File: config.mk
export PLATFORM = asap7
export DESIGN_NAME = fetch_queue
export DESIGN_NICKNAME = d
export VERILOG_FILES = /design/src/rtl/fetch_queue.sv
export SDC_FILE = /design/constraint.sdc
export NUM_CORES = 1
export LEC_CHECK = 0
export ABC_AREA = 1
export BUFFER_PORTS_ARGS = -buffer_cell BUFx2_ASAP7_75t_R
export CAP_MARGIN = 20
export CORE_ASPECT_RATIO = 0.75
export CORE_MARGIN = 1
export CORE_UTILIZATION = 50
export CORNER = TC
export CTS_BUF_LIST = BUFx8_ASAP7_75t_R
export DETAILED_ROUTE_END_ITERATION = 8
export GPL_TIMING_DRIVEN = 1
export PLACE_DENSITY = 0.82
export SYNTH_ARGS = -nofsm -noshare
export SYNTH_HDL_FRONTEND = slang
export SYNTH_SLANG_ARGS = --single-unit
File: constraint.sdc
# times in ps, capacitances in fF
create_clock -name clk -period 1380 [get_ports clk]
set_input_delay 276 -clock clk [delete_from_list [all_inputs] [get_ports clk]]
set_output_delay 276 -clock clk [all_outputs]
set_load 2 [all_outputs]
File: src/rtl/fetch_queue.sv
// Instruction fetch queue: issues sequential word fetches, collects in-order
// memory responses and presents {pc, inst} entries to decode, with redirect flush.
module fetch_queue #(
  parameter logic [31:0] RESET_PC = 32'h0000_0000,
  parameter int unsigned DEPTH    = 4
) (
  input  logic        clk,
  input  logic        reset,
  input  logic        bj_taken_i,
  input  logic [31:0] bj_target_i,
  output logic        inst_req_o,
  output logic [31:0] inst_addr_o,
  input  logic        inst_gnt_i,
  input  logic        inst_rvalid_i,
  input  logic [31:0] inst_rdata_i,
  output logic        f_to_d_valid,
  input  logic        f_to_d_ready,
  output logic [63:0] f_to_d_bus
);

  localparam int unsigned PTR_W = $clog2(DEPTH);
  localparam int unsigned CNT_W = PTR_W + 1;
  localparam logic [CNT_W:0] DEPTH_W = (CNT_W + 1)'(DEPTH);

  logic [31:0]      fetch_pc_q, fetch_pc_d;
  logic [PTR_W-1:0] head_q, head_d;
  logic [PTR_W-1:0] tail_q, tail_d;
  logic [PTR_W-1:0] fill_q, fill_d;
  logic [CNT_W-1:0] alloc_q, alloc_d;
  logic [CNT_W-1:0] unfilled_q, unfilled_d;
  logic [CNT_W-1:0] discard_q, discard_d;
  logic [DEPTH-1:0] filled_q, filled_d;
  logic [31:0]      pc_q   [DEPTH];
  logic [31:0]      pc_d   [DEPTH];
  logic [31:0]      inst_q [DEPTH];
  logic [31:0]      inst_d [DEPTH];

  logic             issue;
  logic             fill_en;
  logic             drop;
  logic             pop;
  logic [CNT_W:0]   occupancy;
  logic [1:0]       unused_target_lsbs;

  assign unused_target_lsbs = bj_target_i[1:0];

  // Slots held by stale in-flight responses count against capacity so that a
  // late response can never land in a freshly allocated entry.
  always_comb begin
    occupancy    = {1'b0, alloc_q} + {1'b0, discard_q};
    inst_req_o   = !reset && !bj_taken_i && (occupancy < DEPTH_W);
    inst_addr_o  = {fetch_pc_q[31:2], 2'b00};
    issue        = inst_req_o && inst_gnt_i;
    fill_en      = inst_rvalid_i && (discard_q == '0);
    drop         = inst_rvalid_i && (discard_q != '0);
    f_to_d_valid = !reset && !bj_taken_i && (alloc_q != '0) && filled_q[head_q];
    pop          = f_to_d_valid && f_to_d_ready;
    f_to_d_bus   = {pc_q[head_q], inst_q[head_q]};
  end

  always_comb begin
    fetch_pc_d = fetch_pc_q;
    head_d     = head_q;
    tail_d     = tail_q;
    fill_d     = fill_q;
    alloc_d    = alloc_q;
    unfilled_d = unfilled_q;
    discard_d  = discard_q;
    filled_d   = filled_q;
    pc_d       = pc_q;
    inst_d     = inst_q;

    if (bj_taken_i) begin
      // Every issued-but-unfilled entry becomes a response to throw away; one
      // arriving this very cycle is already accounted for.
      fetch_pc_d = {bj_target_i[31:2], 2'b00};
      head_d     = tail_q;
      fill_d     = tail_q;
      alloc_d    = '0;
      unfilled_d = '0;
      discard_d  = discard_q + unfilled_q - CNT_W'(inst_rvalid_i);
    end else begin
      if (issue) begin
        pc_d[tail_q]     = fetch_pc_q;
        filled_d[tail_q] = 1'b0;
        tail_d           = tail_q + PTR_W'(1);
        fetch_pc_d       = fetch_pc_q + 32'd4;
      end
      if (fill_en) begin
        inst_d[fill_q]   = inst_rdata_i;
        filled_d[fill_q] = 1'b1;
        fill_d           = fill_q + PTR_W'(1);
      end
      if (drop) begin
        discard_d = discard_q - CNT_W'(1);
      end
      if (pop) begin
        head_d = head_q + PTR_W'(1);
      end
      alloc_d    = alloc_q + CNT_W'(issue) - CNT_W'(pop);
      unfilled_d = unfilled_q + CNT_W'(issue) - CNT_W'(fill_en);
    end
  end

  always_ff @(posedge clk or posedge reset) begin
    if (reset) begin
      fetch_pc_q <= RESET_PC;
      head_q     <= '0;
      tail_q     <= '0;
      fill_q     <= '0;
      alloc_q    <= '0;
      unfilled_q <= '0;
      discard_q  <= '0;
      filled_q   <= '0;
    end else begin
      fetch_pc_q <= fetch_pc_d;
      head_q     <= head_d;
      tail_q     <= tail_d;
      fill_q     <= fill_d;
      alloc_q    <= alloc_d;
      unfilled_q <= unfilled_d;
      discard_q  <= discard_d;
      filled_q   <= filled_d;
    end
  end

  // Payload storage needs no reset; validity lives in the counters and filled bits.
  always_ff @(posedge clk) begin
    pc_q   <= pc_d;
    inst_q <= inst_d;
  end

  rvalid_has_owner: assert property (@(posedge clk) disable iff (reset)
    inst_rvalid_i |-> ((unfilled_q != '0) || (discard_q != '0)));

  occupancy_bound: assert property (@(posedge clk) disable iff (reset)
    occupancy <= DEPTH_W);

endmodule

==> flow_metrics.py, run 1 <==
metrics = {
    "clock_tree": {
        "buffers_inserted_during_post_cts_setup_optimization": 0,
        "clock_tree.root_cell": "BUFx8_ASAP7_75t_R",
        "clk-insertion-delay-late_ps": 82,
        "worst_setup_hold_path_clk_slew_ps": 16,
        "cts_hold_repair.buffers": 0,
        "clock_tree_from_tritoncts": "done",
        "clock-sinks": 297,
        "cts-root-to-sink-buffers": 3,
        "numCtsBuffers": 36,
        "htree_num_levels": 2,
        "number_of_gates_resized_after_cts": 0,
    },
    "layout": {
        "flow.area_growth_from_synthesis_pct": 8.23,
        "layout_cell_share_with_drive_strength_beyond_1_pct": 24.6,
        "layout.cells.non_filler": 1817,
        "most_common_cell_after_layout_fill_and_taps_aside": "AO21x1_ASAP7_75t_R",
        "nets": 1737,
        "most-common-layout-cells": "AO21x1_ASAP7_75t_R (389), DFFHQNx1_ASAP7_75t_R (248), NOR2x1_ASAP7_75t_R (245)",
        "antenna-diode-count": 0,
        "fillers": 1950,
    },
    "sta": {
        "achievable-frequency_mhz": 1230,
        "rsz0062_at_grt": "false",
        "setup_viol": 0,
        "tightest_slew_ps": 246,
        "fin_hold_ws_ps": 65.1,
        "totalNegativeSetupSlack_ps": 0,
        "drv_slew": 0,
        "fin_worst_skew_ps": 5.73,
        "timing.slew.headroom_pct": 23.1,
        "finalWorstPathRequiredPeriod_ps": 811,
        "hold_viol_final": 0,
        "final_min_period_over_clock_period_pct": 58.8,
    },
    "die": {
        "boundaryPins": 168,
        "floorplan.die_area_um2": 494,
        "placeableCoreArea_um2": 402,
        "chipWidth_um": 25.3,
        "initial_core_util_pct": 50.8,
        "fp-row-count": 64,
        "fp.dieH_um": 19.5,
    },
    "min_path": {
        "hold_path.class": "flop to flop",
        "hold_end": "pc_q[22]$_DFFE_PP_",
        "hold_path.startpoint": "pc_q[22]$_DFFE_PP_",
        "worst_hold_path.num_cells": 2,
    },
    "detailed_routing": {
        "wl_per_cell_um": 2.25,
        "routed-wl-m3_mm": 1.88,
        "routed_wl_m4_um": 412,
        "route.detailed.drc": 0,
        "vias_per_cell": 7.59,
        "drtIter0Drc": 284,
        "m2_length_mm": 1.59,
        "ant_nets": 0,
        "vias": 13800,
        "detail_route.first_pass.iterations": 2,
        "detail_route.wirelength_mm": 4.08,
    },
    "setup_path": {
        "cp_data_required_time_ps": 1104,
        "crit_path_end_kind": "primary output",
        "startpoint": "head_q[0]$_DFFE_PP0P_",
        "critPathKind": "flop to primary output",
        "setup.worst_path.start_class": "flop",
        "crit_path_max_fanout": 68,
        "rr_worst_depth": 13,
        "critPathArrivalTime_ps": 535,
        "timing.rr.start": "head_q[0]$_DFFE_PP0P_",
        "reg2reg_setup_slack_ps": 768,
        "r2r-end": "alloc_q[2]$_DFF_PP0_",
    },
    "logic_synthesis": {
        "yosysWarnings": 1,
        "syn-cell-area_um2": 204,
        "distinct_cell_type_count_of_the_synthesized_netlist": 42,
        "post_synthesis_share_of_cell_area_spent_on_and_or_nand_and_nor_gates_pct": 18.8,
        "postSynthAreaPerCell_um2": 0.135,
        "yosys.area_share.adder_pct": 0.364,
        "synth-async-reset-ratio_pct": 16.5,
        "yosys_register_bits": 297,
        "synth_top_flop_cell": "DFFHQNx1_ASAP7_75t_R",
        "synthesis.instances": 1511,
        "synthXorXnorAreaFrac_pct": 2.12,
        "fraction_of_the_mapped_netlist_area_in_compound_gates_pct": 27.4,
        "synth_seq_area_share_pct": 44.5,
        "synth_comb_area_leader": "compound AO/OA/AOI/OAI gates",
    },
    "power": {
        "p_int_uw": 854,
        "comb_power_share_pct": 41.5,
        "pwr-share-seq_pct": 42.3,
        "power-per-cell-area_nw_per_um2": 5730,
        "clock_power_share_pct": 16.2,
        "power_leakage_uw": 0.165,
        "ir_worst_vdd_v": 0.00140,
        "sw_frac_of_total_pct": 32.5,
        "power.switching_uw": 412,
    },
    "place": {
        "final_weighted_congestion_in_routability_driven_placement": 0.560,
        "port_buffers": 161,
        "dp_cells": 1754,
        "dp.final_hpwl_mm": 2.48,
    },
    "flow_run": {
        "maxCapViolations": 0,
    },
    "status": {
        "outcome": "completed",
    },
    "global_route": {
        "m4_usage_pct": 2.44,
        "pin_count_of_the_biggest_net_entering_global_routing": 126,
        "first_global_vias": 12800,
        "use_m2_pct": 23.8,
        "grt_pass1_wl_mm": 6.41,
        "gr-max-usage-layer": "M2",
        "grt.total_usage_pct": 9.81,
        "globalRouteOverflowTotal": 0,
        "global_route_m3_usage_pct": 18.8,
    },
}
-- sequential cells by signal, indices dropped and copies added, names as in the netlist --
register,cells
tail_q,2
fetch_pc_q,30
pc_q,120
discard_q,3
alloc_q,3
filled_q,4
unfilled_q,3
fill_q,2
inst_q,128
head_q,2
-- layer usage --
layer	up-vias	share of wire [%]
M7	-	0
M3	841	46
M4	177	10
M2	7478	39
M5	0	4.8
M6	0	0
M1	5299	-
-- power groups by stage --
stage | Combinational (uW) | Clock, uW | Sequential, uW
2_1_floorplan | 447 | 0 | 535
3_3_place_gp | 519 | 0 | 541
3_5_place_dp | 525 | 0 | 543
4_1_cts | 527 | 206 | 536
5_1_grt | 551 | 216 | 542
6_report | 525 | 205 | 536
-- kinds of logic (layout without fill, tap and decap cells) --
group | after synthesis | in the layout
AO/OA/AOI/OAI | 586 | 586
AND/OR/NAND/NOR | 423 | 423
flip-flops | 297 | 297
buffers and inverters | 172 | 299
XOR/XNOR | 27 | 27
adder cells (fa/ha/maj) | 4 | 4
other | 2 | 53
-- per-stage QoR --
step | utilization [%] | cell area (um2) | setup WS, ps | total power (uW)
6_report | 54.9 | 221 | 569 | 1270
3_5_place_dp | 52.7 | 212 | 570 | 1070
3_3_place_gp | 52.7 | 212 | 574 | 1060
2_1_floorplan | - | 206 | 655 | 982
5_1_grt | 54.9 | 221 | 546 | 1310
4_1_cts | 54.9 | 221 | 564 | 1270
-- cells in the mapped netlist, types with 3 or more instances --
cell type                  n  share of area [%]
INVx3_ASAP7_75t_R          3               0.11
XOR2x2_ASAP7_75t_R        24                1.9
AND2x2_ASAP7_75t_R        14               0.60
OR3x1_ASAP7_75t_R          5               0.21
AOI22x1_ASAP7_75t_R       22                1.6
BUFx3_ASAP7_75t_R         14               0.60
BUFx6f_ASAP7_75t_R        21                1.5
NOR2x1_ASAP7_75t_R       245                 10
DFFASRHQNx1_ASAP7_75t_R   49                9.1
DFFHQNx1_ASAP7_75t_R     248                 35
AO21x1_ASAP7_75t_R       389                 17
OA21x2_ASAP7_75t_R        38                1.9
BUFx2_ASAP7_75t_R         68                2.4
INVx1_ASAP7_75t_R         55                1.2
AND3x1_ASAP7_75t_R        13               0.56
INVx2_ASAP7_75t_R          4               0.11
XNOR2x2_ASAP7_75t_R        3               0.24
AO21x2_ASAP7_75t_R        90                4.5
OR2x2_ASAP7_75t_R          3               0.13
OR4x1_ASAP7_75t_R          4               0.20
OAI21x1_ASAP7_75t_R       28                1.6
AOI21x1_ASAP7_75t_R        8               0.46
NOR3x1_ASAP7_75t_R         4               0.31
BUFx12f_ASAP7_75t_R        6               0.77
NAND2x1_ASAP7_75t_R      121                5.2
NAND3x1_ASAP7_75t_R        5               0.39
AO221x1_ASAP7_75t_R        7               0.50
FAx1_ASAP7_75t_R           3               0.30
-- worst max-delay path, cell delays in order (launching register included) --
cell,delay (ps)
DFFASRHQNx1_ASAP7_75t_R,55
BUFx3_ASAP7_75t_R,92
INVx2_ASAP7_75t_R,106
BUFx3_ASAP7_75t_R,80
AO21x1_ASAP7_75t_R,35
AO21x1_ASAP7_75t_R,25
NAND2x1_ASAP7_75t_R,16
BUFx2_ASAP7_75t_R,23
-- layout make-up --
| type | count | area, um2 | area share, % |
|---|---|---|---|
| Sequential cell | 297 | 90.9 | 41.1 |
| Timing Repair Buffer | 174 | 12.9 | 5.85 |
| Clock buffer | 45 | 7.87 | 3.56 |
| Multi-Input combinational cell | 1040 | 99.4 | 45.0 |
| Tap cell | 128 | 3.73 | 1.69 |
| Tie cell | 53 | 2.32 | 1.05 |
| Inverter | 62 | 2.86 | 1.29 |
| Clock inverter | 18 | 0.962 | 0.436 |
-- worst max path at each step --
stage                               to  slack (ps)  cells after the start
finish                  f_to_d_bus[23]         569                      7
global route            f_to_d_bus[23]         546                      7
CTS                     f_to_d_bus[21]         564                      7
detailed placement  pc_q[27]$_DFFE_PP_         570                      9
global placement    pc_q[26]$_DFFE_PP_         574                      9
floorplan                   inst_req_o         655                      4
Power figures use the tool's default switching activity.
==> inputs of run 2 (changes only) <==
--- a/config.mk
+++ b/config.mk
@@ -15,7 +15,7 @@
 export CTS_BUF_LIST = BUFx8_ASAP7_75t_R
 export DETAILED_ROUTE_END_ITERATION = 8
 export GPL_TIMING_DRIVEN = 1
-export PLACE_DENSITY = 0.82
+export PLACE_DENSITY = 0.85
 export SYNTH_ARGS = -nofsm -noshare
 export SYNTH_HDL_FRONTEND = slang
 export SYNTH_SLANG_ARGS = --single-unit
==> constraint.sdc (replaced) <==
# times in ps, capacitances in fF
create_clock -name clk -period 710 [get_ports clk]
set_input_delay 142 -clock clk [delete_from_list [all_inputs] [get_ports clk]]
set_output_delay 142 -clock clk [all_outputs]
set_load 2 [all_outputs]
==> run 2 against run 1 <==
Effect of this change: sequential power is 94% higher; cell count up 0.22%; sequential share of layout area decreased by 0.15 points; clock power rose by 95%; non-clock buffer count grew 4; clock skew increased by 1.6 ps; worst setup slack worse by 410 ps; sequential cell count did not move; largest cell class unchanged; largest power group unchanged.
==> flow_metrics.py, run 2 (synthesis results as in run 1) <==
metrics = {
    "clock_tree": {
        "cts-root-to-sink-buffers": 3,
        "buffers_inserted_during_post_cts_setup_optimization": 0,
        "clock-sinks": 297,
        "clock_tree_from_tritoncts": "done",
        "clk-insertion-delay-late_ps": 83,
        "numCtsBuffers": 36,
        "htree_num_levels": 2,
        "cts_hold_repair.buffers": 0,
        "worst_setup_hold_path_clk_slew_ps": 17,
        "number_of_gates_resized_after_cts": 0,
        "clock_tree.root_cell": "BUFx8_ASAP7_75t_R",
    },
    "die": {
        "chipWidth_um": 25.3,
        "fp.dieH_um": 19.5,
        "boundaryPins": 168,
        "placeableCoreArea_um2": 402,
        "fp-row-count": 64,
        "initial_core_util_pct": 50.8,
        "floorplan.die_area_um2": 494,
    },
    "sta": {
        "hold_viol_final": 0,
        "rsz0062_at_grt": "false",
        "finalWorstPathRequiredPeriod_ps": 547,
        "achievable-frequency_mhz": 1830,
        "final_min_period_over_clock_period_pct": 77.1,
        "totalNegativeSetupSlack_ps": 0,
        "timing.slew.headroom_pct": 12.5,
        "setup_viol": 0,
        "drv_slew": 0,
        "tightest_slew_ps": 280,
        "fin_worst_skew_ps": 7.32,
    },
    "layout": {
        "most_common_cell_after_layout_fill_and_taps_aside": "AO21x1_ASAP7_75t_R",
        "layout.cells.non_filler": 1821,
        "flow.area_growth_from_synthesis_pct": 8.63,
        "fillers": 1930,
        "most-common-layout-cells": "AO21x1_ASAP7_75t_R (389), DFFHQNx1_ASAP7_75t_R (248), NOR2x1_ASAP7_75t_R (245)",
        "largest-register": "inst_q",
        "nets": 1741,
        "largest_register_ff_count": 128,
        "antenna-diode-count": 0,
        "layout_cell_share_with_drive_strength_beyond_1_pct": 24.7,
        "biggestRegsByFlops": "inst_q (128), pc_q (120), fetch_pc_q (30)",
    },
    "setup_path": {
        "crit_family": "compound AO/OA/AOI/OAI gates",
        "critPathKind": "flop to primary output",
        "crit_path_end_kind": "primary output",
        "critPathArrivalTime_ps": 405,
        "crit_buf_inv": 2,
        "crit_slowest_cell": "DFFASRHQNx1_ASAP7_75t_R",
        "rr_worst_depth": 11,
        "setup.worst_path.start_class": "flop",
        "cp_data_required_time_ps": 568,
        "crit_path_max_fanout": 125,
        "cpPeakStageDelay_ps": 72,
        "crit_path_cell_count": 5,
        "timing.critical_path.cells": "BUFx6f, AO21x1, AO21x1, NAND2x1, BUFx2",
        "critical-path-top-cell-by-count": "AO21x1_ASAP7_75t_R",
    },
    "min_path": {
        "hold_path.class": "flop to flop",
        "worst_hold_path.num_cells": 2,
    },
    "detailed_routing": {
        "vias_per_cell": 7.62,
        "detail_route.wirelength_mm": 4.12,
        "ant_nets": 0,
        "vias": 13900,
        "route.detailed.drc": 0,
        "detail_route.first_pass.iterations": 4,
        "drtIter0Drc": 290,
        "wl_per_cell_um": 2.26,
    },
    "place": {
        "dp_cells": 1757,
        "dp.final_hpwl_mm": 2.53,
        "final_weighted_congestion_in_routability_driven_placement": 0.555,
        "port_buffers": 161,
    },
    "power": {
        "ir_worst_vdd_v": 0.00234,
        "power_leakage_uw": 0.167,
        "power-per-cell-area_nw_per_um2": 11100,
    },
    "global_route": {
        "first_global_vias": 12900,
        "grt.total_usage_pct": 9.98,
        "globalRouteOverflowTotal": 0,
        "pin_count_of_the_biggest_net_entering_global_routing": 126,
        "grt_pass1_wl_mm": 6.50,
    },
    "status": {
        "outcome": "completed",
    },
    "flow_run": {
        "maxCapViolations": 0,
    },
}
[run 2: cell types whose count changed in the layout (fill, tap and decap cells not counted)]
cell,before,now
INVx3_ASAP7_75t_R,8,5
BUFx6f_ASAP7_75t_R,1,3
BUFx24_ASAP7_75t_R,0,1
INVx1_ASAP7_75t_R,66,67
BUFx3_ASAP7_75t_R,12,13
INVx4_ASAP7_75t_R,0,2
[run 2: final cells by class]
cell class              instances  area, um2  share of cell area (%)
inverters                      62       2.86                    1.29
repair buffers                178       13.7                    6.20
clock buffers                  45       7.87                    3.55
tie cells                      53       2.32                    1.05
flip-flops and latches        297       90.9                    41.0
well taps                     128       3.73                    1.68
clock inverters                18      0.962                   0.434
multi-input cells            1040       99.4                    44.8
[run 2: layer usage]
metal  wire, um  global-route usage [%]  part of all wire [%]  up-vias
M3         1840                    18.5                    45      912
M2         1560                    24.5                    38     7464
M7            0                       0                     0        -
M4          500                    2.47                    12      191
M5          212                    3.55                   5.2        2
M1            -                       -                     -     5307
M6            0                       0                     0        0
[run 2: power breakdown]
part	switching [uW]	internal, uW	leakage (uW)	total, uW
Sequential	160	883	0.0644	1040
Combinational	466	564	0.0912	1030
Clock	179	220	0.0115	399
[run 2: path summary, 6_finish.rpt]
path	to	slack, ps	startpoint
min in group asynchronous	head_q[0]$_DFFE_PP0P_	114	reset
max in group asynchronous	discard_q[0]$_DFFE_PP0P_	558	reset
worst max register to register	alloc_q[2]$_DFF_PP0_	263	head_q[0]$_DFFE_PP0P_
worst min register to register	pc_q[8]$_DFFE_PP_	65	pc_q[8]$_DFFE_PP_
worst max-delay path	f_to_d_bus[2]	163	head_q[1]$_DFFE_PP0P_
worst min-delay path	pc_q[8]$_DFFE_PP_	65	pc_q[8]$_DFFE_PP_
[run 2: metrics by stage]
| stage | worst slack, ps | hold slack, ps | instance area (um2) | util [%] | power, uW |
|---|---|---|---|---|---|
| 6_report | 163 | 65.3 | 222 | 55.1 | 2470 |
| 5_1_grt | 158 | 66.9 | 222 | 55.1 | 2550 |
| 4_1_cts | 144 | 65.1 | 221 | 55.0 | 2470 |
| 3_5_place_dp | 199 | 64.3 | 212 | 52.8 | 2080 |
| 3_3_place_gp | 203 | 64.0 | 212 | 52.8 | 2060 |
| 2_1_floorplan | 205 | 63.3 | 206 | - | 1910 |
[run 2: worst register-to-register path: stages, from the launching register on]
cell and delay (ps):
DFFASRHQNx1_ASAP7_75t_R 64, BUFx3_ASAP7_75t_R 97, OA21x2_ASAP7_75t_R 55, OAI21x1_ASAP7_75t_R 13, AOI21x1_ASAP7_75t_R 21, NAND2x1_ASAP7_75t_R 27, XOR2x2_ASAP7_75t_R 45, AND2x2_ASAP7_75t_R 24
INVx1_ASAP7_75t_R 12, FAx1_ASAP7_75t_R 21, AO21x1_ASAP7_75t_R 21, OA211x2_ASAP7_75t_R 26
==> inputs of run 3 (changes only) <==
==> constraint.sdc (replaced) <==
# times in ps, capacitances in fF
create_clock -name clk -period 486 [get_ports clk]
set_input_delay 97.2 -clock clk [delete_from_list [all_inputs] [get_ports clk]]
set_output_delay 97.2 -clock clk [all_outputs]
set_load 2 [all_outputs]
==> run 3 against run 2 <==
Effect of this change: sequential share of layout area down 0.18 points; count of clock-buffer cells in the layout down 1; core utilization increased by 0.24 points; global-route usage fell by 0.13 points; power increased by 45%; clock power grew 41%; largest cell class unchanged.
==> flow_metrics.py, run 3 (synthesis results as in run 1) <==
metrics = {
    "sta": {
        "totalNegativeSetupSlack_ps": 0,
        "final_min_period_over_clock_period_pct": 96.4,
        "fin_hold_ws_ps": 36.3,
        "fin_worst_skew_ps": 5.22,
        "timing.slew.headroom_pct": 34.0,
        "hold_viol_final": 0,
        "setup_viol": 0,
        "rsz0062_at_grt": "false",
        "achievable-frequency_mhz": 2130,
        "finalWorstPathRequiredPeriod_ps": 468,
        "drv_slew": 0,
        "tightest_slew_ps": 211,
    },
    "setup_path": {
        "crit_path_end_kind": "primary output",
        "critical-path-top-cell-by-count": "AO21x1_ASAP7_75t_R",
        "crit_slowest_cell": "DFFASRHQNx1_ASAP7_75t_R",
        "critPathArrivalTime_ps": 371,
        "setup.worst_path.start_class": "flop",
        "crit_path_max_fanout": 125,
        "critPathKind": "flop to primary output",
        "cpPeakStageDelay_ps": 71,
        "cp_data_required_time_ps": 389,
        "timing.critical_path.cells": "BUFx6f, AO21x1, AO21x1, NAND2x1, BUFx2",
    },
    "die": {
        "initial_core_util_pct": 50.8,
        "boundaryPins": 168,
        "placeableCoreArea_um2": 402,
        "chipWidth_um": 25.3,
        "floorplan.die_area_um2": 494,
        "fp.dieH_um": 19.5,
        "fp-row-count": 64,
    },
    "clock_tree": {
        "clock_tree_from_tritoncts": "done",
        "clock-sinks": 297,
        "clock_tree.root_cell": "BUFx8_ASAP7_75t_R",
        "cts-root-to-sink-buffers": 3,
        "worst_setup_hold_path_clk_slew_ps": 16,
        "clk-insertion-delay-late_ps": 81,
        "cts_hold_repair.buffers": 0,
        "htree_num_levels": 2,
        "number_of_gates_resized_after_cts": 0,
        "buffers_inserted_during_post_cts_setup_optimization": 0,
        "numCtsBuffers": 35,
    },
    "layout": {
        "nets": 1754,
        "most-common-layout-cells": "AO21x1_ASAP7_75t_R (389), DFFHQNx1_ASAP7_75t_R (248), NOR2x1_ASAP7_75t_R (245)",
        "layout_cell_share_with_drive_strength_beyond_1_pct": 25.1,
        "biggestRegsByFlops": "inst_q (128), pc_q (120), fetch_pc_q (30)",
        "flow.area_growth_from_synthesis_pct": 9.10,
        "post-route-cell-area_um2": 223,
        "largest-register": "inst_q",
        "antenna-diode-count": 0,
        "largest_register_ff_count": 128,
        "most_common_cell_after_layout_fill_and_taps_aside": "AO21x1_ASAP7_75t_R",
        "sequential_cell_area_um2": 90.9,
        "multi_input_area_um2": 99.4,
        "fillers": 1891,
    },
    "detailed_routing": {
        "detail_route.wirelength_mm": 4.09,
        "ant_nets": 0,
        "wl_per_cell_um": 2.23,
        "vias_per_cell": 7.56,
        "routed_wl_m4_um": 465,
        "m2_length_mm": 1.52,
        "vias": 13900,
        "drtIter0Drc": 277,
        "detail_route.first_pass.iterations": 4,
        "routed-wl-m3_mm": 1.90,
        "route.detailed.drc": 0,
    },
    "global_route": {
        "globalRouteOverflowTotal": 0,
        "first_global_vias": 12900,
        "grt_pass1_wl_mm": 6.43,
        "pin_count_of_the_biggest_net_entering_global_routing": 126,
        "grt.total_usage_pct": 9.86,
    },
    "power": {
        "power_leakage_uw": 0.170,
        "power-per-cell-area_nw_per_um2": 16100,
        "power.switching_uw": 1170,
        "pwr-share-seq_pct": 42.6,
        "comb_power_share_pct": 41.7,
        "p_int_uw": 2420,
        "sw_frac_of_total_pct": 32.5,
        "ir_worst_vdd_v": 0.00449,
        "clock_power_share_pct": 15.7,
    },
    "status": {
        "outcome": "completed",
    },
    "flow_run": {
        "maxCapViolations": 0,
    },
    "place": {
        "final_weighted_congestion_in_routability_driven_placement": 0.554,
        "placement.cell_area_um2": 214,
        "port_buffers": 161,
        "dp.final_hpwl_mm": 2.68,
    },
    "min_path": {
        "hold_path.class": "input port to flop",
    },
}
==> run 3: per-stage QoR <==
| stage | setup WS (ps) | total power (uW) | instances | util [%] |
|---|---|---|---|---|
| final | 17.5 | 3580 | 1832 | 55.4 |
| after detailed placement | 73.2 | 3040 | 1772 | 53.3 |
| after CTS | 31.2 | 3590 | 1832 | 55.4 |
| after global routing | 15.6 | 3710 | 1832 | 55.4 |
| after global placement | 79.1 | 3020 | 1772 | 53.3 |
| after floorplan | 25.7 | 2790 | 1562 | - |
==> run 3: path summary, 6_finish.rpt <==
kind | from | to | slack (ps) | cells after the start
min reg2reg | pc_q[30]$_DFFE_PP_ | pc_q[30]$_DFFE_PP_ | 65 | 2
max in group asynchronous | reset | fetch_pc_q[23]$_DFFE_PP0P_ | 372 | 3
min in group asynchronous | reset | fill_q[1]$_DFFE_PP0P_ | 70 | 3
max | head_q[1]$_DFFE_PP0P_ | f_to_d_bus[60] | 18 | 5
min | bj_target_i[24] | fetch_pc_q[24]$_DFFE_PP0P_ | 36 | 3
max reg2reg | discard_q[0]$_DFFE_PP0P_ | pc_q[125]$_DFFE_PP_ | 91 | 9
==> run 3: area by class of cell <==
class	count	area share [%]
Clock inverter	16	0.340
Timing Repair Buffer	192	6.78
Tap cell	128	1.68
Inverter	62	1.28
Multi-Input combinational cell	1040	44.6
Clock buffer	44	3.46
Tie cell	53	1.04
Sequential cell	297	40.8
==> run 3: power groups by stage <==
stage / logic, uW / clock network [uW] / registers [uW]
global placement: 1480 / 0 / 1540
CTS: 1500 / 568 / 1520
finish: 1500 / 564 / 1530
floorplan: 1270 / 0 / 1520
detailed placement: 1490 / 0 / 1550
global route: 1570 / 593 / 1540
==> run 3: critical path: cells and delay by family (launching register included) <==
kind | cells | cell delay [ps]
buffers and inverters | 2 | 87
AOI/OAI and AO/OA | 2 | 76
DFF | 1 | 71
and+or+nand+nor | 1 | 16
==> run 3: layer usage <==
layer | track usage, % | up-vias | part of all wire (%)
M1 | - | 5331 | -
M2 | 23.5 | 7420 | 37
M3 | 18.9 | 926 | 46
M4 | 2.54 | 182 | 11
M5 | 3.37 | 0 | 5.1
M6 | 0 | 0 | 0
M7 | 0 | - | 0
